$ cat config.mk
export PLATFORM = ihp-sg13g2
export DESIGN_NAME = mem_access_stage
export DESIGN_NICKNAME = d
export VERILOG_FILES = /design/src/rtl/mem_access_stage_pkg.sv /design/src/rtl/mem_lane_align.sv /design/src/rtl/mem_access_stage.sv
export SDC_FILE = /design/constraint.sdc
export NUM_CORES = 1
export LEC_CHECK = 0
export BUFFER_PORTS_ARGS = -buffer_cell sg13g2_buf_4
export CORE_MARGIN = 20
export CORE_UTILIZATION = 36
export CTS_BUF_LIST = sg13g2_buf_4 sg13g2_buf_8
export DETAILED_ROUTE_END_ITERATION = 16
export PLACE_DENSITY = 0.58
export SLEW_MARGIN = 20
export SYNTH_ARGS = -nofsm -noshare
export SYNTH_HDL_FRONTEND = slang
export SYNTH_HIERARCHICAL = 1
export SYNTH_SLANG_ARGS = --single-unit
$ cat constraint.sdc
create_clock -name clk_i -period 2.9 [get_ports clk_i]
set_input_delay 0.29 -clock clk_i [delete_from_list [all_inputs] [get_ports clk_i]]
set_output_delay 0.29 -clock clk_i [all_outputs]
set_load 0.1 [all_outputs]
$ cat src/rtl/mem_access_stage_pkg.sv
// Shared constants for the memory-access stage: widths, mem_ctrl bit positions,
// access-size encodings and the handshake FSM state type.
package mem_access_stage_pkg;

    localparam int DEF_WIDTH         = 32;
    localparam int DEF_R_WIDTH       = 5;
    localparam int MEM_CTRL_WIDTH    = 5;
    localparam int DEF_WB_CTRL_WIDTH = 2;

    // mem_ctrl = {mem_read, mem_write, size[1:0], unsigned}
    localparam int MC_READ     = 4;
    localparam int MC_WRITE    = 3;
    localparam int MC_SIZE_HI  = 2;
    localparam int MC_SIZE_LO  = 1;
    localparam int MC_UNSIGNED = 0;

    localparam logic [1:0] SZ_BYTE = 2'b00;
    localparam logic [1:0] SZ_HALF = 2'b01;
    localparam logic [1:0] SZ_WORD = 2'b10;

    typedef enum logic {
        ST_IDLE = 1'b0,
        ST_WAIT = 1'b1
    } mem_state_e;

endpackage

$ cat src/rtl/mem_lane_align.sv
// Combinational lane steering: store replicate + byte enables, load lane
// extract with sign/zero extension. Size 11 behaves as a word access.
module mem_lane_align
    import mem_access_stage_pkg::*;
#(
    parameter int WIDTH = DEF_WIDTH
) (
    input  logic [1:0]       addr_lo_i,
    input  logic [1:0]       size_i,
    input  logic             unsigned_i,
    input  logic [WIDTH-1:0] st_data_i,
    input  logic [WIDTH-1:0] ld_raw_i,
    output logic [3:0]       be_o,
    output logic [WIDTH-1:0] wdata_o,
    output logic [WIDTH-1:0] ld_data_o
);

    logic [7:0]  ld_byte;
    logic [15:0] ld_half;

    always_comb begin
        ld_byte   = ld_raw_i[{addr_lo_i, 3'b000} +: 8];
        ld_half   = addr_lo_i[1] ? ld_raw_i[31:16] : ld_raw_i[15:0];
        be_o      = 4'b1111;
        wdata_o   = st_data_i;
        ld_data_o = ld_raw_i;
        case (size_i)
            SZ_BYTE: begin
                be_o      = 4'b0001 << addr_lo_i;
                wdata_o   = {(WIDTH/8){st_data_i[7:0]}};
                ld_data_o = {{(WIDTH-8){~unsigned_i & ld_byte[7]}}, ld_byte};
            end
            SZ_HALF: begin
                // odd half addresses fall back to the enclosing aligned half
                be_o      = 4'b0011 << {addr_lo_i[1], 1'b0};
                wdata_o   = {(WIDTH/16){st_data_i[15:0]}};
                ld_data_o = {{(WIDTH-16){~unsigned_i & ld_half[15]}}, ld_half};
            end
            default: ;
        endcase
    end

endmodule

$ cat src/rtl/mem_access_stage.sv
// EX/MEM consumer: data-memory req/ack handshake, store alignment, load extension,
// MEM/WB register. Optional MEM_MISALIGN_CHECK_EN drops misaligned half/word accesses.
//
// state   | meaning
// ST_IDLE | no access outstanding; non-memops pass straight to MEM/WB
// ST_WAIT | request issued and held; waiting for dmem_ack_i
module mem_access_stage
    import mem_access_stage_pkg::*;
#(
    parameter int WIDTH         = DEF_WIDTH,
    parameter int R_WIDTH       = DEF_R_WIDTH,
    parameter int WB_CTRL_WIDTH = DEF_WB_CTRL_WIDTH
) (
    input  logic                      clk_i,
    input  logic                      rst_i,
    input  logic                      valid_i,
    input  logic [MEM_CTRL_WIDTH-1:0] mem_ctrl_i,
    input  logic [WB_CTRL_WIDTH-1:0]  wb_ctrl_i,
    input  logic [WIDTH-1:0]          result_i,
    input  logic [WIDTH-1:0]          src2_i,
    input  logic [R_WIDTH-1:0]        rd_i,
    output logic                      stall_o,
    output logic                      dmem_req_o,
    output logic                      dmem_we_o,
    output logic [WIDTH-1:0]          dmem_addr_o,
    output logic [3:0]                dmem_be_o,
    output logic [WIDTH-1:0]          dmem_wdata_o,
    input  logic [WIDTH-1:0]          dmem_rdata_i,
    input  logic                      dmem_ack_i,
    output logic                      valid_o,
    output logic [WB_CTRL_WIDTH-1:0]  wb_ctrl_o,
    output logic [WIDTH-1:0]          alu_result_o,
    output logic [WIDTH-1:0]          load_data_o,
    output logic [R_WIDTH-1:0]        rd_o
`ifdef MEM_MISALIGN_CHECK_EN
    ,
    output logic                      misalign_o
`endif
);

    mem_state_e                 state_q;
    logic                       hold_we_q;
    logic [1:0]                 hold_size_q;
    logic                       hold_uns_q;
    logic [WB_CTRL_WIDTH-1:0]   hold_wb_q;
    logic [WIDTH-1:0]           hold_result_q;
    logic [R_WIDTH-1:0]         hold_rd_q;

    logic                       dmem_req_q, dmem_we_q;
    logic [WIDTH-1:0]           dmem_addr_q, dmem_wdata_q;
    logic [3:0]                 dmem_be_q;
    logic                       valid_q;
    logic [WB_CTRL_WIDTH-1:0]   wb_ctrl_q;
    logic [WIDTH-1:0]           alu_result_q, load_data_q, rd_unused_pad;
    logic [R_WIDTH-1:0]         rd_q;

    logic                       memop, in_wait, misalign_hit, issue;
    logic [1:0]                 sel_addr, sel_size, cur_size;
    logic                       sel_uns;
    logic [3:0]                 be_d;
    logic [WIDTH-1:0]           wdata_d, ld_ext, addr_d, load_d;

    assign cur_size = mem_ctrl_i[MC_SIZE_HI:MC_SIZE_LO];
    assign memop    = valid_i & (mem_ctrl_i[MC_READ] | mem_ctrl_i[MC_WRITE]);
    assign in_wait  = (state_q == ST_WAIT);

    // one aligner serves both directions: store fields in IDLE, held load fields in WAIT
    assign sel_addr = in_wait ? hold_result_q[1:0] : result_i[1:0];
    assign sel_size = in_wait ? hold_size_q : cur_size;
    assign sel_uns  = in_wait ? hold_uns_q : mem_ctrl_i[MC_UNSIGNED];

    mem_lane_align #(.WIDTH(WIDTH)) u_align (
        .addr_lo_i  (sel_addr),
        .size_i     (sel_size),
        .unsigned_i (sel_uns),
        .st_data_i  (src2_i),
        .ld_raw_i   (dmem_rdata_i),
        .be_o       (be_d),
        .wdata_o    (wdata_d),
        .ld_data_o  (ld_ext)
    );

`ifdef MEM_MISALIGN_CHECK_EN
    logic misalign_q;
    assign misalign_hit = memop & (((cur_size == SZ_HALF) & result_i[0])
                                 | (cur_size[1] & (result_i[1:0] != 2'b00)));
    assign misalign_o   = misalign_q;
`else
    assign misalign_hit = 1'b0;
`endif

    assign issue         = memop & ~misalign_hit;
    assign stall_o       = in_wait ? ~dmem_ack_i : issue;
    assign addr_d        = {result_i[WIDTH-1:2], 2'b00};
    assign load_d        = hold_we_q ? '0 : ld_ext;
    assign rd_unused_pad = '0;

    always_ff @(posedge clk_i) begin
        if (rst_i) begin
            state_q       <= ST_IDLE;
            hold_we_q     <= 1'b0;
            hold_size_q   <= 2'b00;
            hold_uns_q    <= 1'b0;
            hold_wb_q     <= '0;
            hold_result_q <= '0;
            hold_rd_q     <= '0;
            dmem_req_q    <= 1'b0;
            dmem_we_q     <= 1'b0;
            dmem_addr_q   <= '0;
            dmem_be_q     <= 4'b0000;
            dmem_wdata_q  <= '0;
            valid_q       <= 1'b0;
            wb_ctrl_q     <= '0;
            alu_result_q  <= '0;
            load_data_q   <= '0;
            rd_q          <= '0;
`ifdef MEM_MISALIGN_CHECK_EN
            misalign_q    <= 1'b0;
`endif
        end else begin
            case (state_q)
                ST_IDLE: begin
                    if (issue) begin
                        state_q       <= ST_WAIT;
                        dmem_req_q    <= 1'b1;
                        dmem_we_q     <= mem_ctrl_i[MC_WRITE];
                        dmem_addr_q   <= addr_d;
                        dmem_be_q     <= be_d;
                        dmem_wdata_q  <= wdata_d;
                        hold_we_q     <= mem_ctrl_i[MC_WRITE];
                        hold_size_q   <= cur_size;
                        hold_uns_q    <= mem_ctrl_i[MC_UNSIGNED];
                        hold_wb_q     <= wb_ctrl_i;
                        hold_result_q <= result_i;
                        hold_rd_q     <= rd_i;
                        valid_q       <= 1'b0;
                    end else begin
                        valid_q       <= valid_i & ~misalign_hit;
                        wb_ctrl_q     <= wb_ctrl_i;
                        alu_result_q  <= result_i;
                        rd_q          <= rd_i;
                        load_data_q   <= rd_unused_pad;
                    end
`ifdef MEM_MISALIGN_CHECK_EN
                    misalign_q <= misalign_hit;
`endif
                end
                ST_WAIT: begin
                    if (dmem_ack_i) begin
                        state_q      <= ST_IDLE;
                        dmem_req_q   <= 1'b0;
                        valid_q      <= 1'b1;
                        wb_ctrl_q    <= hold_wb_q;
                        alu_result_q <= hold_result_q;
                        rd_q         <= hold_rd_q;
                        load_data_q  <= load_d;
                    end else begin
                        valid_q      <= 1'b0;
                    end
`ifdef MEM_MISALIGN_CHECK_EN
                    misalign_q <= 1'b0;
`endif
                end
                default: state_q <= ST_IDLE;
            endcase
        end
    end

    assign dmem_req_o   = dmem_req_q;
    assign dmem_we_o    = dmem_we_q;
    assign dmem_addr_o  = dmem_addr_q;
    assign dmem_be_o    = dmem_be_q;
    assign dmem_wdata_o = dmem_wdata_q;
    assign valid_o      = valid_q;
    assign wb_ctrl_o    = wb_ctrl_q;
    assign alu_result_o = alu_result_q;
    assign load_data_o  = load_data_q;
    assign rd_o         = rd_q;

endmodule

$ cat ihp-sg13g2_excerpts/config.mk
# Some lines of ihp-sg13g2/config.mk
# The design's config.mk overrides what is set with ?=.
export DONT_USE_CELLS += \
sg13g2_lgcp_1 \
sg13g2_sighold \
sg13g2_slgcp_1 \
sg13g2_dfrbp_2
export IO_PLACER_V ?= Metal2
export IO_PLACER_H ?= Metal3
export CORE_MARGIN ?= 17.5
export PLACE_DENSITY ?= 0.65
export MIN_ROUTING_LAYER    ?= Metal2
export MAX_ROUTING_LAYER    ?= Metal5
$ cat ihp-sg13g2_excerpts/tech.lef
# Some lines of ihp-sg13g2/lef/sg13g2_tech.lef
LAYER Metal1
  TYPE ROUTING ;
  DIRECTION HORIZONTAL ;
  PITCH 0.42 ;
  WIDTH 0.16 ;
END Metal1
LAYER Metal2
  TYPE ROUTING ;
  DIRECTION VERTICAL ;
  PITCH 0.48 ;
  WIDTH 0.20 ;
END Metal2
LAYER Metal3
  TYPE ROUTING ;
  DIRECTION HORIZONTAL ;
  PITCH 0.42 ;
  WIDTH 0.20 ;
END Metal3
LAYER Metal4
  TYPE ROUTING ;
  DIRECTION VERTICAL ;
  PITCH 0.48 ;
  WIDTH 0.20 ;
END Metal4
LAYER Metal5
  TYPE ROUTING ;
  DIRECTION HORIZONTAL ;
  PITCH 0.42 ;
  WIDTH 0.20 ;
END Metal5
# Some lines of ihp-sg13g2/lef/sg13g2_stdcell.lef
SITE CoreSite
  CLASS CORE ;
  SIZE 0.48 BY 3.78 ;
END CoreSite
$ cat ihp-sg13g2_excerpts/setRC.tcl
# Some lines of ihp-sg13g2/setRC.tcl
# Resistance in kohm and capacitance in pF, per um of wire. Final timing uses extracted values instead.
set_layer_rc -layer Metal2 -resistance 2.53519E-03 -capacitance 1.69121E-04
set_layer_rc -layer Metal3 -resistance 1.54329E-03 -capacitance 1.82832E-04
set_layer_rc -layer Metal4 -resistance 6.31424E-04 -capacitance 1.66454E-04
set_layer_rc -layer Metal5 -resistance 6.84051E-04 -capacitance 8.57431E-05
set_wire_rc -signal -resistance 2.07259E-03 -capacitance 1.73072E-04
set_wire_rc -clock -resistance 2.48603E-03 -capacitance 1.44812E-04
$ cat ihp-sg13g2_excerpts/cells.lib
/* Excerpt of the cell library that the flow read, with its values unchanged. Cells: for some kinds
   of gate, the type with the most total area after synthesis of the first run. It also covers part
   of the worst setup path after synthesis of the first run. Delay tables are given for some arcs of
   that path, cut to the rows and columns near its slews and loads. Where several tables fit an
   arc's edges, the slowest sets its delay; tables that set no delay on this path are left out.
   Other cells, attributes and tables are omitted. */
/* ihp-sg13g2/lib/sg13g2_stdcell_typ_1p20V_25C.lib */
library (sg13g2_stdcell_typ_1p20V_25C) {
  delay_model : table_lookup;
  capacitive_load_unit (1,pf);
  leakage_power_unit : "1pW";
  time_unit : "1ns";
  voltage_unit : "1V";
  nom_temperature : 25;
  nom_voltage : 1.2;
  operating_conditions (sg13g2_stdcell_typ_1p20V_25C) {
    process : 1;
    temperature : 25;
    voltage : 1.2;
  }
  lu_table_template (TIMING_DELAY_7x7ds1) {
    variable_1 : input_net_transition;
    variable_2 : total_output_net_capacitance;
  }
  cell (sg13g2_a21oi_1) {
    area : 9.072;
    cell_leakage_power : 114.477;
    pin (Y) {
      direction : "output";
      function : "!((A1*A2)+B1)";
    }
    pin (A1) {
      direction : "input";
      capacitance : 0.00301392;
    }
    pin (A2) {
      direction : "input";
      capacitance : 0.00304949;
    }
    pin (B1) {
      direction : "input";
      capacitance : 0.00287829;
    }
  }
  cell (sg13g2_and2_1) {
    area : 9.072;
    pin (X) {
      direction : "output";
      function : "(A*B)";
      timing () {
        related_pin : "B";
        timing_sense : positive_unate;
        timing_type : combinational;
        cell_rise (TIMING_DELAY_7x7ds1) {
          index_1 ("0.0186, 0.0966, 0.174");
          index_2 ("0.001, 0.0234");
          values ( \
            "0.0708644, 0.139707", \
            "0.101782, 0.171414", \
            "0.12286, 0.19369" \
          );
        }
      }
    }
    pin (A) {
      direction : "input";
      capacitance : 0.00254256;
    }
    pin (B) {
      direction : "input";
      capacitance : 0.00253612;
    }
  }
  cell (sg13g2_buf_4) {
    area : 14.5152;
    pin (X) {
      direction : "output";
      function : "A";
      timing () {
        related_pin : "A";
        timing_sense : positive_unate;
        timing_type : combinational;
        cell_rise (TIMING_DELAY_7x7ds1) {
          index_1 ("0.0186, 0.0966");
          index_2 ("0.001, 0.0936");
          values ( \
            "0.0708627, 0.146472", \
            "0.112562, 0.189354" \
          );
        }
      }
    }
    pin (A) {
      direction : "input";
      capacitance : 0.00370215;
    }
  }
  cell (sg13g2_dfrbpq_1) {
    area : 48.9888;
    cell_leakage_power : 510.516;
    pin (Q) {
      direction : "output";
      function : "IQ";
      timing () {
        related_pin : "CLK";
        timing_sense : non_unate;
        timing_type : rising_edge;
        cell_rise (TIMING_DELAY_7x7ds1) {
          index_1 ("0.0186, 0.0966, 0.174");
          index_2 ("0.001, 0.0234");
          values ( \
            "0.156312, 0.221556", \
            "0.193883, 0.259702", \
            "0.219552, 0.28525" \
          );
        }
      }
    }
    pin (CLK) {
      direction : "input";
      capacitance : 0.00276968;
    }
    pin (D) {
      direction : "input";
      capacitance : 0.00141962;
    }
    pin (RESET_B) {
      direction : "input";
      capacitance : 0.00508666;
    }
    ff (IQ,IQN) {
      clear : "RESET_B'";
      clocked_on : "CLK";
      next_state : "D";
    }
  }
  cell (sg13g2_inv_1) {
    area : 5.4432;
    pin (Y) {
      direction : "output";
      function : "!(A)";
      timing () {
        related_pin : "A";
        timing_sense : negative_unate;
        timing_type : combinational;
        cell_fall (TIMING_DELAY_7x7ds1) {
          index_1 ("0.0186, 0.0966, 0.174");
          index_2 ("0.001, 0.0234, 0.039");
          values ( \
            "0.0198838, 0.0721482, 0.106608", \
            "0.0396842, 0.11785, 0.155482", \
            "0.0504068, 0.151895, 0.196172" \
          );
        }
      }
    }
    pin (A) {
      direction : "input";
      capacitance : 0.00286745;
    }
  }
  cell (sg13g2_mux2_1) {
    area : 18.144;
    cell_leakage_power : 246.339;
    pin (X) {
      direction : "output";
      function : "(!S*A0)+(S*A1)";
      timing () {
        related_pin : "S";
        timing_sense : negative_unate;
        timing_type : combinational;
        when : "(A0 * !A1)";
        cell_fall (TIMING_DELAY_7x7ds1) {
          index_1 ("0.0966, 0.174");
          index_2 ("0.001, 0.0234");
          values ( \
            "0.171992, 0.237997", \
            "0.193266, 0.259153" \
          );
        }
      }
    }
    pin (A0) {
      direction : "input";
      capacitance : 0.00278055;
    }
    pin (A1) {
      direction : "input";
      capacitance : 0.00288461;
    }
    pin (S) {
      direction : "input";
      capacitance : 0.00505031;
    }
  }
  cell (sg13g2_nor2_1) {
    area : 7.2576;
    pin (Y) {
      direction : "output";
      function : "!(A+B)";
      timing () {
        related_pin : "B";
        timing_sense : negative_unate;
        timing_type : combinational;
        cell_rise (TIMING_DELAY_7x7ds1) {
          index_1 ("0.0186, 0.0966");
          index_2 ("0.001, 0.0234");
          values ( \
            "0.0354437, 0.167884", \
            "0.0583183, 0.203188" \
          );
        }
      }
    }
    pin (A) {
      direction : "input";
      capacitance : 0.00304068;
    }
    pin (B) {
      direction : "input";
      capacitance : 0.00291906;
    }
  }
  cell (sg13g2_o21ai_1) {
    area : 9.072;
    cell_leakage_power : 126.64;
    pin (Y) {
      direction : "output";
      function : "!((A1+A2)*B1)";
    }
    pin (A1) {
      direction : "input";
      capacitance : 0.00337155;
    }
    pin (A2) {
      direction : "input";
      capacitance : 0.0033406;
    }
    pin (B1) {
      direction : "input";
      capacitance : 0.00320963;
    }
  }
}
# After elaboration in Yosys (flattened, before gate mapping)
# Index checks and enable logic that the tools add are counted.
[op_classes]
n_eq_ne = 4
shift = 3
n_mux = 30
bitwise = 7
n_reduce_logical = 4
[op_table]
columns = ["op", "n"]
rows = [
  ["32-bit case mux with 2 select lines", 4],
  ["32-bit 2-to-1 mux", 5],
  ["32-bit by 6-bit variable part select with 8-bit output", 1],
  ["16-bit 2-to-1 mux", 1],
  ["5-bit 2-to-1 mux", 2],
  ["5-bit case mux with 2 select lines", 1],
  ["1-bit 2-to-1 mux", 8],
  ["2-bit 2-to-1 mux", 4],
  ["4-bit case mux with 2 select lines", 1],
  ["2-bit != test (second input constant)", 3],
  ["1-bit case mux with 2 select lines", 3],
  ["2-bit AND reduction", 3],
  ["2-bit case mux with 2 select lines", 1],
  ["1-bit by 2-bit << shifter with 4-bit output (first input constant)", 1],
  ["2-bit by 2-bit << shifter with 4-bit output (first input constant)", 1],
  ["1-bit AND", 3],
  ["1-bit NOT", 3],
  ["2-bit by 1-bit equality test with 1-bit output (second input constant)", 1],
  ["2-bit logical NOT", 1],
  ["1-bit OR", 1],
]
[word_totals]
ff_bits = 183
input_bits = 112
out_inout_bits = 143
word_cells = 64

# Depth between registers and ports, before layout
# Gate-level depths: netlist of the first run.
[logic_depth]
word_depth = 7
mapped_depth = 13
ltp_nobuf = 8

# Cells and area by module
# Netlist of the first run, hierarchy kept.
[by_module_without_submodules]
columns = ["module", "n_inst", "cells_each", "area_per_inst_um2", "seq_area_each_um2"]
rows = [
  ["mem_access_stage", 1, 847, 14328.2, 7495.3],
  ["mem_lane_align", 1, 193, 1920.8, 0.0],
]

# Least setup slack after synthesis of the first run
# Ideal clock, no wire load.
[synth_path]
path_type = "register -> register"
startpoint = "register state_q, in the netlist in_wait"
endpoint = "register load_data_q[1], in the netlist load_data_o[1]"
setup_ns = 0.118
t_arrival_ns = 1.506
required_ns = 2.782
path_slack_ns = 1.276
path_stages_with_launch = 14
path_buffers = 5
synth_period_minus_slack_ns = 1.624
cell_sequence = "dfrbpq_1 -> buf_4 -> buf_8 -> buf_1 -> mux2_1 -> nor2_1 -> buf_2 -> and2_1 -> buf_1 -> a22oi_1 -> nand2_1 -> inv_1 -> nor4_1 -> mux2_1"
[synth_between]
elab_chain_len = 6
word_cells_on_any_way = 14
classes_between = "3 x eq/ne; 1 x shift; 7 x mux; 1 x bitwise; 2 x reduce/logical"
[synth_lines]
columns = ["item", "line", "text"]
rows = [
  ["start: declaration", "mem_access_stage.sv:41", "mem_state_e state_q;"],
  ["start signal: assignment", "mem_access_stage.sv:100", "state_q <= ST_IDLE;"],
  ["start signal: assignment", "mem_access_stage.sv:124", "state_q <= ST_WAIT;"],
  ["start signal: assignment", "mem_access_stage.sv:150", "state_q <= ST_IDLE;"],
  ["2-bit 2-to-1 mux (*)", "mem_access_stage.sv:69", "assign sel_size = in_wait ? hold_size_q : cur_size;"],
  ["named net sel_size[0]", "mem_access_stage.sv:58", "logic [1:0] sel_addr, sel_size, cur_size;"],
  ["2-bit by 1-bit equality test with 1-bit output or 2-bit logical NOT (tied branches)", "mem_lane_align.sv:27", "case (size_i)"],
  ["32-bit case mux with 2 select lines (*)", "mem_lane_align.sv:27", ""],
  ["named net ld_ext[1]", "mem_access_stage.sv:61", "logic [WIDTH-1:0] wdata_d, ld_ext, addr_d, load_d;"],
  ["32-bit 2-to-1 mux (*)", "mem_access_stage.sv:95", "assign load_d = hold_we_q ? '0 : ld_ext;"],
  ["32-bit 2-to-1 mux (*)", "mem_access_stage.sv:149", "if (dmem_ack_i) begin"],
  ["32-bit case mux with 2 select lines (*)", "mem_access_stage.sv:121", "case (state_q)"],
  ["end signal: assignment", "mem_access_stage.sv:142", "load_data_q <= rd_unused_pad;"],
  ["end signal: assignment", "mem_access_stage.sv:156", "load_data_q <= load_d;"],
  ["end: declaration", "mem_access_stage.sv:54", "logic [WIDTH-1:0] alu_result_q, load_data_q, rd_unused_pad;"],
]
# Mark *: on every way through the listed nets, which the timed path passes. The rest lies on a longest branch. The select of a mux whose other input is x is not followed.
# A chain may end at the register's enable or synchronous reset.

# Final worst setup path of the first run
[layout_path]
startpoint = "register state_q, in the netlist in_wait"
endpoint = "register load_data_q[19], in the netlist load_data_o[19]"
[layout_between]
elab_chain_len = 7
word_cells_on_any_way = 18
classes_between = "3 x eq/ne; 1 x shift; 8 x mux; 4 x bitwise; 2 x reduce/logical"
[layout_lines]
columns = ["item", "line", "text"]
rows = [
  ["2-bit 2-to-1 mux", "mem_access_stage.sv:68", "assign sel_addr = in_wait ? hold_result_q[1:0] : result_i[1:0];"],
  ["named net sel_addr[0]", "mem_access_stage.sv:58", ""],
  ["32-bit by 6-bit variable part select with 8-bit output", "mem_lane_align.sv:22", "ld_byte = ld_raw_i[{addr_lo_i, 3'b000} +: 8];"],
  ["1-bit AND", "mem_lane_align.sv:31", "ld_data_o = {{(WIDTH-8){~unsigned_i & ld_byte[7]}}, ld_byte};"],
  ["32-bit case mux with 2 select lines", "mem_lane_align.sv:27", ""],
  ["named net ld_ext[19]", "mem_access_stage.sv:61", ""],
  ["32-bit 2-to-1 mux", "mem_access_stage.sv:95", ""],
  ["32-bit 2-to-1 mux", "mem_access_stage.sv:149", ""],
  ["32-bit case mux with 2 select lines", "mem_access_stage.sv:121", ""],
]
# The timed path passes the listed nets, and every way through them passes these cells. The select of a mux whose other input is x is not followed.

# Cells and area after synthesis of the first run, for the excerpt's cell types
[synth_cell_usage]
columns = ["cell_type", "n", "area_um2"]
rows = [
  ["dfrbpq_1", 153, 7495.3],
  ["mux2_1", 95, 1723.7],
  ["a21oi_1", 126, 1143.1],
  ["o21ai_1", 107, 970.7],
  ["inv_1", 35, 190.5],
  ["nor2_1", 22, 159.7],
  ["buf_4", 3, 43.5],
  ["and2_1", 1, 9.1],
  ["types not in the excerpt (18)", 498, 4513.5],
  ["all cells", 1040, 16249.0],
]

# Slew, load and delay along the worst setup path after synthesis of the first run
# Ideal clock, no wire load.
[synth_path_start]
path_type = "register -> register"
launch_clk_at_ns = 0.0000
[synth_arcs]
columns = ["cell_type", "pins", "edges", "in_slew_ns", "load_cap_pF", "arc_delay_ns", "t_out_ns"]
rows = [
  ["dfrbpq_1", "CLK to Q", "rise to rise", 0.0000, 0.0039, 0.1557, 0.1557],
  ["buf_4", "A to X", "rise to rise", 0.0281, 0.0171, 0.0892, 0.2448],
  ["buf_8", "A to X", "rise to rise", 0.0348, 0.0324, 0.0760, 0.3209],
  ["buf_1", "A to X", "rise to rise", 0.0302, 0.0360, 0.1554, 0.4763],
  ["mux2_1", "S to X", "rise to fall", 0.1543, 0.0127, 0.2224, 0.6987],
  ["nor2_1", "B to Y", "fall to rise", 0.0627, 0.0027, 0.0587, 0.7574],
  ["buf_2", "A to X", "rise to rise", 0.0496, 0.0491, 0.1447, 0.9021],
  ["and2_1", "B to X", "rise to rise", 0.1088, 0.0023, 0.1092, 1.0112],
  ["buf_1", "A to X", "rise to rise", 0.0262, 0.0222, 0.1152, 1.1264],
  ["a22oi_1", "B1 to Y", "rise to fall", 0.0990, 0.0028, 0.0742, 1.2006],
  ["nand2_1", "A to Y", "fall to rise", 0.0532, 0.0029, 0.0384, 1.2390],
  ["inv_1", "A to Y", "rise to fall", 0.0294, 0.0030, 0.0275, 1.2665],
  ["nor4_1", "C to Y", "fall to rise", 0.0181, 0.0028, 0.1192, 1.3857],
  ["mux2_1", "A0 to X", "rise to rise", 0.1175, 0.0014, 0.1204, 1.5061],
]
[synth_path_end]
t_arrival_ns = 1.5061
required_ns = 2.7819
path_slack_ns = 1.2757

==> impl_metrics.py, run 1 <==
metrics = {
    "synthesis": {
        "synthDominantCellAreaShare_pct": 46.1,
        "netlist_top_cells_count": "dfrbpq_1 (153), a21oi_1 (126), buf_1 (107), o21ai_1 (107), mux2_1 (95)",
        "netlist_area_sq_um": 16200,
        "syn_area_per_cell_sq_um": 15.6,
        "synthFlopType": "dfrbpq_1",
        "synth_cell_types": 26,
        "yosysTopAreaCell": "dfrbpq_1",
        "yosysWarnings": 4,
        "yosysSeqAreaShare_pct": 46.1,
        "ys_ff_latch": 153,
        "netlist_instances": 1040,
        "yosysMostFrequentCell": "dfrbpq_1",
        "synth.area.top_cells": "dfrbpq_1 (46%), mux2_1 (11%), a21oi_1 (7.0%)",
    },
    "sta": {
        "fmax_mhz": 491,
        "fin_skew_ps": 15.3,
        "slew_headroom_pct": 80.3,
        "setup_viol": 0,
        "slew_viol_final": 0,
        "rsz0062_at_grt": "no",
        "hold_viol": 0,
        "period_minus_slack_ps": 2040,
        "fin_crit_sh_pct": 70.3,
        "drv_fanout": 1,
        "fin_tns_setup_ps": 0,
        "worst_pin_slew_ps": 494,
    },
    "clocking": {
        "clock_latency_ps": 310,
        "hold_buffers": 0,
        "h-tree-depth": 5,
        "clock_sinks": 153,
        "cts_buffers": 49,
        "cts_root_buffer": "buf_8",
        "clk_path_buf_depth": 3,
        "cts_tree": "done",
        "post-cts-setup-buffers": 0,
        "clk_pin_slew_ps": 30,
        "cts_resized": 0,
    },
    "setup_path": {
        "path_max_fanout": 8,
        "worst-path-buf-inv": 5,
        "path_depth": 12,
        "required_ps": 3100,
        "cp_slowest_cell": "dfrbpq_1",
        "end_kind": "register",
        "crit_chain": "buf_1 > mux2_1 > mux2_1 > a22oi_1 > nand2b_2 > buf_2 > buf_1 > buf_1 > o21ai_1 > inv_1 > nor4_1 > mux2_1",
        "cp-start-kind": "register",
        "slowest_delay_ps": 270,
        "worstRegToRegCells": 12,
        "crit_type": "reg -> reg",
        "cp.arrival_ps": 2240,
        "crit_family": "buffers and inverters",
    },
    "placed_design": {
        "dp_hpwl_mm": 34.2,
        "gp_congestion": 0.574,
        "post-place-cells": 1442,
        "portBuffers": 252,
        "dpl_cell_area_sq_um": 20800,
    },
    "global_route": {
        "grt_first_pass_wirelength_mm": 65.0,
        "grt_overflow": 0,
        "grt_pass1_vias": 8916,
        "antenna_found_initial": 0,
        "grt_start_max_net_pins": 17,
        "globalRouteTotalUtil_pct": 8.82,
    },
    "route": {
        "antenna_left": 0,
        "drt_iter0_drc": 401,
        "routed_wl_mm": 42.6,
        "wire_per_inst_um": 28.4,
        "via_per_inst": 5.54,
        "firstDrtPassIters": 4,
        "drcViolationCount": 0,
        "via_count": 8296,
    },
    "floorplan": {
        "taps": 0,
        "core_sq_um": 44100,
        "die_area_sq_um": 63700,
        "ios": 255,
        "start_util_pct": 36.8,
        "die_width_um": 252,
        "rows": 55,
        "die_h_um": 252,
    },
    "run_status": {
        "violations": "max-fanout violations",
        "outcome": "complete, but fails checks",
    },
    "power_and_ir_drop": {
        "power-per-cell-area_nw_per_um2": 283,
        "p_leak_nw": 1510,
        "ir_drop_mv": 3.94,
    },
    "finish": {
        "drive_gt1_share_pct": 20.6,
        "final_cells": 1498,
        "antennaDiodeCount": 0,
        "fin_area_sq_um": 22000,
        "area_growth_pct": 35.2,
        "nets": 1605,
    },
    "hold_path": {
        "hold-path-cell-count": 3,
        "hold_class": "in -> reg",
    },
    "job": {
        "drv_cap": 0,
    },
}
[kinds of logic after synthesis]
logic type,after synthesis,synth area share (%)
simple gates,342,18.6
mux,95,10.6
other cells,2,0.0893
compound gates,269,15.6
buf+inv,179,9.00
flops,153,46.1
[final cells by class]
class,instances,area (sq um)
fill,2684,22100
inverter,36,198
tie,155,1120
clock inverter,7,38.1
multi-input combinational,706,7280
clock buffer,49,1160
sequential,153,7500
timing repair buffer,392,4680
[registers in the layout, indices dropped and copies added (netlist names), 4 cells and up]
signal and flops:
hold_rd_q 5, dmem_wdata_o 32, alu_result_o 32, rd_o 5, dmem_be_o 4, hold_result_q 31, load_data_o 32
[per-layer routing]
layer / up-vias / share of wire (%) / GRT usage, % / routed length [um]
Metal3: 121 / 47 / 15.1 / 20100
Metal4: 0 / 1.6 / 0.0271 / 682
Metal2: 3766 / 51 / 20.8 / 21700
Metal1: 4409 / - / - / -
Metal5: - / 0 / 0 / 0
[cell usage in the layout, fill, tap and decap left out]
cell type / n
nor2_1: 22
inv_1: 42
nand2b_1: 39
tielo: 2
a22oi_1: 19
and2_1: 1
buf_2: 2
buf_1: 138
buf_8: 49
a21oi_1: 126
a21o_1: 16
nor2b_1: 94
nand3b_1: 2
nand2b_2: 1
nand3_1: 78
mux2_1: 95
dfrbpq_1: 153
tiehi: 153
nand2_1: 69
inv_2: 1
o21ai_1: 107
a21oi_2: 1
nor4_1: 32
buf_4: 252
or2_1: 2
nor2b_2: 2
[through the flow]
stage	setup slack (ps)	hold WS (ps)	utilization [%]	power, W
2_1_floorplan	1280	285	-	0.00396
3_3_place_gp	967	294	47.1	0.00431
3_5_place_dp	861	298	47.1	0.00432
4_1_cts	852	137	49.8	0.00627
5_1_grt	655	105	49.8	0.00646
6_report	863	157	49.8	0.00623
[path summary, 6_finish.rpt]
kind                                   from                           end  slack, ps
hold / removal                mem_ctrl_i[0]       hold_uns_q$_SDFFE_PP0P_        160
hold reg to reg   hold_wb_q[1]$_SDFFE_PP0P_     hold_wb_q[1]$_SDFFE_PP0P_        310
setup reg to reg         in_wait$_SDFF_PP0_  load_data_o[19]$_SDFFE_PP0P_        860
setup / recovery         in_wait$_SDFF_PP0_  load_data_o[19]$_SDFFE_PP0P_        860
[where the power goes]
part | total, W | internal, W | switching, W
clock network | 0.00194 | 0.00124 | 0.000695
registers | 0.00307 | 0.00302 | 0.0000537
logic | 0.00121 | 0.000425 | 0.000790
total | 0.00623 | 0.00469 | 0.00154
[worst min-delay path, stage by stage]
cell and delay (ps):
buf_4 60, nand3_1 40, a21oi_1 50
(Power assumes the default switching activity.)
==> run 2, diff against run 1 <==
- ABC_AREA: unset -> 1
- clock period: 2.9 -> 2 ns (I/O delays scaled with it)
==> impl_metrics.py, run 2 <==
metrics = {
    "route": {
        "antenna_left": 0,
        "firstDrtPassIters": 4,
        "drt_iter0_drc": 276,
        "via_count": 7798,
        "via_per_inst": 4.87,
        "wire_per_inst_um": 23.7,
        "routed_wl_mm": 37.9,
        "drcViolationCount": 0,
    },
    "clocking": {
        "cts_buffers": 49,
        "clk_pin_slew_ps": 30,
        "clock_latency_ps": 310,
        "h-tree-depth": 5,
        "clock_sinks": 153,
        "cts_root_buffer": "buf_8",
        "clk_path_buf_depth": 3,
        "cts_tree": "done",
        "cts_resized": 0,
    },
    "sta": {
        "slew_headroom_pct": 82.7,
        "setup_viol": 0,
        "hold_viol": 0,
        "worst_pin_slew_ps": 435,
        "drv_fanout": 1,
        "slew_viol_final": 0,
        "fin_crit_sh_pct": 87.7,
        "rsz0062_at_grt": "no",
        "fin_tns_setup_ps": 0,
        "fmax_mhz": 570,
        "fin_skew_ps": 13.4,
        "period_minus_slack_ps": 1750,
    },
    "global_route": {
        "grt_start_max_net_pins": 17,
        "globalRouteTotalUtil_pct": 8.01,
        "grt_first_pass_wirelength_mm": 57.2,
        "grt_overflow": 0,
        "grt_pass1_vias": 8430,
        "antenna_found_initial": 0,
    },
    "setup_path": {
        "cp-start-kind": "register",
        "crit_type": "reg -> reg",
        "path_max_fanout": 8,
        "cp_common_cell": "buf_1",
        "end_kind": "register",
        "rrSetupSlack_ps": 250,
        "slowest_delay_ps": 220,
        "crit_chain": "buf_1 > buf_1 > buf_1 > buf_1 > buf_1 > buf_1 > buf_1 > nor2_1 > a21oi_1 > nand2_1 > nand2_1 > nor2b_1",
        "required_ps": 2190,
        "cp_slowest_cell": "dfrbpq_1",
        "cp.arrival_ps": 1950,
    },
    "synthesis": {
        "synthDominantCellAreaShare_pct": 47.3,
        "syn_area_per_cell_sq_um": 14.0,
        "ys_ff_latch": 153,
        "netlist_instances": 1132,
        "yosysTopAreaCell": "dfrbpq_1",
        "netlist_top_cells_count": "nand2_1 (233), dfrbpq_1 (153), a21oi_1 (118), inv_1 (108), o21ai_1 (99)",
        "synthFlopType": "dfrbpq_1",
        "synth.area.top_cells": "dfrbpq_1 (47%), nand2_1 (11%), a21oi_1 (6.8%)",
        "yosysMostFrequentCell": "nand2_1",
        "synth_cell_types": 23,
        "netlist_area_sq_um": 15900,
        "yosysSeqAreaShare_pct": 47.3,
        "yosysWarnings": 4,
    },
    "finish": {
        "drive_gt1_share_pct": 20.8,
        "area_growth_pct": 35.3,
        "nets": 1709,
        "final_cell_mix": "buf_4 (253), nand2_1 (233), dfrbpq_1 (153), tiehi (153), buf_1 (120)",
        "fin_area_sq_um": 21400,
        "final_common_cell": "buf_4",
        "antennaDiodeCount": 0,
    },
    "power_and_ir_drop": {
        "p_leak_nw": 1450,
        "power-per-cell-area_nw_per_um2": 443,
        "ir_drop_mv": 12.7,
    },
    "placed_design": {
        "dp_hpwl_mm": 31.5,
        "gp_congestion": 0.566,
        "dpl_cell_area_sq_um": 20200,
        "portBuffers": 252,
    },
    "floorplan": {
        "ios": 255,
        "taps": 0,
        "die_width_um": 250,
        "die_area_sq_um": 62400,
        "die_h_um": 250,
        "start_util_pct": 37.1,
        "core_sq_um": 42700,
        "rows": 54,
    },
    "hold_path": {
        "hold_class": "in -> reg",
    },
    "run_status": {
        "outcome": "complete, but fails checks",
        "violations": "max-fanout violations",
    },
    "job": {
        "drv_cap": 0,
    },
}
==> run 2: cell types whose count changed in the layout (fill, tap and decap cells not counted), sizes merged, moves of 9 or more <==
cell    previous run  this run
nor2              22        46
mux2              95         8
inv               43       119
nand2b            40        77
a21o              16         1
a21oi            127       118
a22oi             19         0
nor2b             96        75
nand2             69       250
nor4              32         0
buf              441       427
==> run 2: logic make-up after synthesis <==
family / count (synthesis) / synth area share [%]
flip-flops: 153 / 47.3
buffers and inverters: 229 / 12.2
AND/OR/NAND/NOR: 522 / 27.0
AO/OA/AOI/OAI: 218 / 12.5
other: 2 / 0.0916
multiplexers: 8 / 0.916
==> run 2: critical path: cells and delay by family (launching register included) <==
| kind | cells | cell delay [ps] |
|---|---|---|
| buf+inv | 7 | 1140 |
| flops | 1 | 220 |
| simple gates | 4 | 220 |
| compound gates | 1 | 70 |
==> run 2: routing by layer <==
metal	global-route usage, %	wire, um	vias up
Metal1	-	-	4424
Metal2	17.8	18900	3344
Metal3	14.5	18900	30
Metal4	0	142	0
Metal5	0	0	-
==> run 2: final timing paths <==
path	start	to	cells past startpoint
max	in_wait$_SDFF_PP0_	alu_result_o[27]$_SDFFE_PP0P_	12
min	rst_i	valid_o$_SDFF_PP0_	2
max reg2reg	in_wait$_SDFF_PP0_	alu_result_o[27]$_SDFFE_PP0P_	12
min reg2reg	dmem_req_o$_SDFFE_PP0P_	dmem_req_o$_SDFFE_PP0P_	2
==> run 2: area by class of cell <==
class	instances	area (sq um)
repair buffers	378	4600
fillers	2614	21300
tie cells	155	1120
clock inverters	7	38.1
flip-flops and latches	153	7500
clock buffers	49	1160
multi-input cells	748	6400
inverters	112	628
==> run 2: stage by stage <==
step	instances	hold slack [ps]	power, W	util, %	setup WS [ps]
after CTS	1600	22.0	0.00958	50.2	202
after floorplan	1285	300	0.00618	-	397
after global routing	1602	18.3	0.00988	50.2	66.4
after detailed placement	1544	310	0.00677	47.4	223
after global placement	1544	297	0.00676	47.4	250
final	1602	44.1	0.00950	50.2	247
==> run 2: where the power goes <==
part | switching [W] | internal [W]
registers | 0.000104 | 0.00447
clock network | 0.000979 | 0.00180
logic | 0.00145 | 0.000695
total | 0.00254 | 0.00697
==> run 2: timing repair <==
action                     4_1_cts  5_1_grt
setup buffers                    0        2
hold buffers                     0        0
setup endpoints to repair        0        3
==> run 3, diff against run 2 <==
- BUFFER_PORTS_ARGS: -buffer_cell sg13g2_buf_4 -> unset
- DONT_BUFFER_PORTS: unset -> 1
- PLACE_DENSITY: 0.58 -> 0.51
- clock period: 2 -> 1.65 ns (I/O delays scaled with it)
==> impl_metrics.py, run 3 (synthesis results as in run 2) <==
metrics = {
    "finish": {
        "final_cell_mix": "nand2_1 (232), buf_1 (228), tiehi (153), dfrbpq_1 (152), a21oi_1 (118)",
        "final_common_cell": "nand2_1",
        "nets": 1638,
        "area_growth_pct": 24.1,
        "fillers": 2692,
        "final_cells": 1531,
        "antennaDiodeCount": 0,
        "drive_gt1_share_pct": 7.12,
    },
    "floorplan": {
        "start_util_pct": 37.1,
        "core_sq_um": 42700,
        "taps": 0,
        "die_area_sq_um": 62400,
        "ios": 255,
        "die_h_um": 250,
        "rows": 54,
        "die_width_um": 250,
    },
    "global_route": {
        "grt_first_pass_wirelength_mm": 57.3,
        "grt_pass1_vias": 8047,
        "grt_start_max_net_pins": 17,
        "antenna_found_initial": 1,
        "grt_overflow": 0,
        "globalRouteTotalUtil_pct": 8.09,
    },
    "setup_path": {
        "required_ps": 1830,
        "slowest_delay_ps": 220,
        "cp_slowest_cell": "dfrbpq_2",
        "crit_family": "simple AND/OR/NAND/NOR gates",
        "end_kind": "register",
        "worst-path-buf-inv": 5,
        "crit_type": "reg -> reg",
        "cp-start-kind": "register",
        "path_max_fanout": 8,
        "crit_chain": "buf_2 > nand2_1 > o21ai_1 > buf_4 > inv_8 > nand2_2 > nor2_2 > inv_2 > nand2_2 > o21ai_1 > buf_2 > nand2_1 > nand3_1 > nand3_1 > nand2_2 > nand2_1 > nor2b_1",
        "crit_start": "in_wait$_SDFF_PP0_",
        "rr_startpoint": "in_wait$_SDFF_PP0_",
        "cp.arrival_ps": 1720,
    },
    "placed_design": {
        "dp_hpwl_mm": 30.3,
        "portBuffers": 0,
        "post-place-cells": 1414,
        "dp_slack_ps": 24.5,
        "gp_congestion": 0.590,
    },
    "power_and_ir_drop": {
        "p_leak_nw": 1530,
        "p_seq_share_pct": 50.6,
        "p_clk_share_pct": 30.5,
        "ir_drop_mv": 26.9,
        "power-per-cell-area_nw_per_um2": 574,
        "p_sw_share_pct": 27.5,
        "internal-power_w": 0.00820,
        "combPwrFrac_pct": 18.9,
        "power_switching_w": 0.00310,
    },
    "clocking": {
        "clk_path_buf_depth": 3,
        "h-tree-depth": 5,
        "cts_root_buffer": "buf_8",
        "cts_tree": "done",
        "clk_pin_slew_ps": 30,
        "clock_sinks": 153,
        "cts_buffers": 49,
        "clock_latency_ps": 310,
    },
    "route": {
        "antenna_left": 0,
        "wire_per_inst_um": 25.1,
        "firstDrtPassIters": 4,
        "drcViolationCount": 0,
        "drt_iter0_drc": 302,
        "via_count": 7721,
        "via_per_inst": 5.04,
        "routed_wl_mm": 38.4,
    },
    "job": {
        "drv_cap": 0,
    },
    "sta": {
        "period_minus_slack_ps": 1540,
        "hold_slack_ps": 24.6,
        "hold_viol": 0,
        "drv_fanout": 1,
        "worst_pin_slew_ps": 494,
        "setup_viol": 0,
        "layout_setup_ws_ps": 113,
        "slew_headroom_pct": 80.3,
        "fin_skew_ps": 12.7,
        "fin_crit_sh_pct": 93.1,
        "fmax_mhz": 651,
        "slew_viol_final": 0,
    },
    "hold_path": {
        "hp-start": "mem_ctrl_i[2]",
        "hold_class": "in -> reg",
    },
    "run_status": {
        "violations": "max-fanout violations",
        "outcome": "complete, but fails checks",
    },
}
==> run 3: layout make-up <==
| type | count | area (sq um) | share of cell area, % |
|---|---|---|---|
| timing repair buffer | 307 | 2810 | 14.3 |
| clock buffer | 49 | 1160 | 5.87 |
| sequential | 153 | 7500 | 38.1 |
| clock inverter | 7 | 38.1 | 0.194 |
| multi-input combinational | 748 | 6410 | 32.6 |
| inverter | 112 | 635 | 3.23 |
| tie | 155 | 1120 | 5.72 |
==> run 3: repair_timing <==
action	in CTS	in global routing
hold buffers	52	0
setup endpoints to repair	0	39
setup buffers	0	9
endpoints found under the hold margin	53	0
resized for setup	0	12
==> run 3: per-stage QoR <==
stage               util (%)  setup TNS, ps  power [W]  cell area, sq um
global route            46.1          -3.29     0.0117             19700
CTS                     45.8              0     0.0114             19600
floorplan                  -              0    0.00749             17000
finish                  46.1              0     0.0113             19700
global placement        41.1              0    0.00780             17500
detailed placement      41.1              0    0.00782             17500
==> run 3: path summary, 6_finish.rpt <==
kind	cells past startpoint	slack, ps	end
worst max-delay path	17	110	load_data_o[5]$_SDFFE_PP0P_
worst min-delay path	2	20	hold_size_q[1]$_SDFFE_PP0P_
worst max register to register	17	110	load_data_o[5]$_SDFFE_PP0P_
worst min register to register	2	330	dmem_wdata_o[25]$_SDFFE_PP0P_
==> run 3: power by group through the flow <==
stage                     Sequential, W  Clock, W  Combinational (W)
final                           0.00572   0.00344            0.00214
after global routing            0.00575   0.00369            0.00231
after CTS                       0.00573   0.00351            0.00214
after detailed placement        0.00576         0            0.00205
after global placement          0.00576         0            0.00205
after floorplan                 0.00634         0            0.00115
==> run 3: routing by layer <==
| layer | wire (um) | vias to the layer above | GRT usage (%) |
|---|---|---|---|
| Metal2 | 19800 | 3380 | 18.9 |
| Metal5 | 0 | - | 0 |
| Metal4 | 289 | 0 | 0 |
| Metal3 | 18400 | 62 | 13.9 |
| Metal1 | - | 4279 | - |
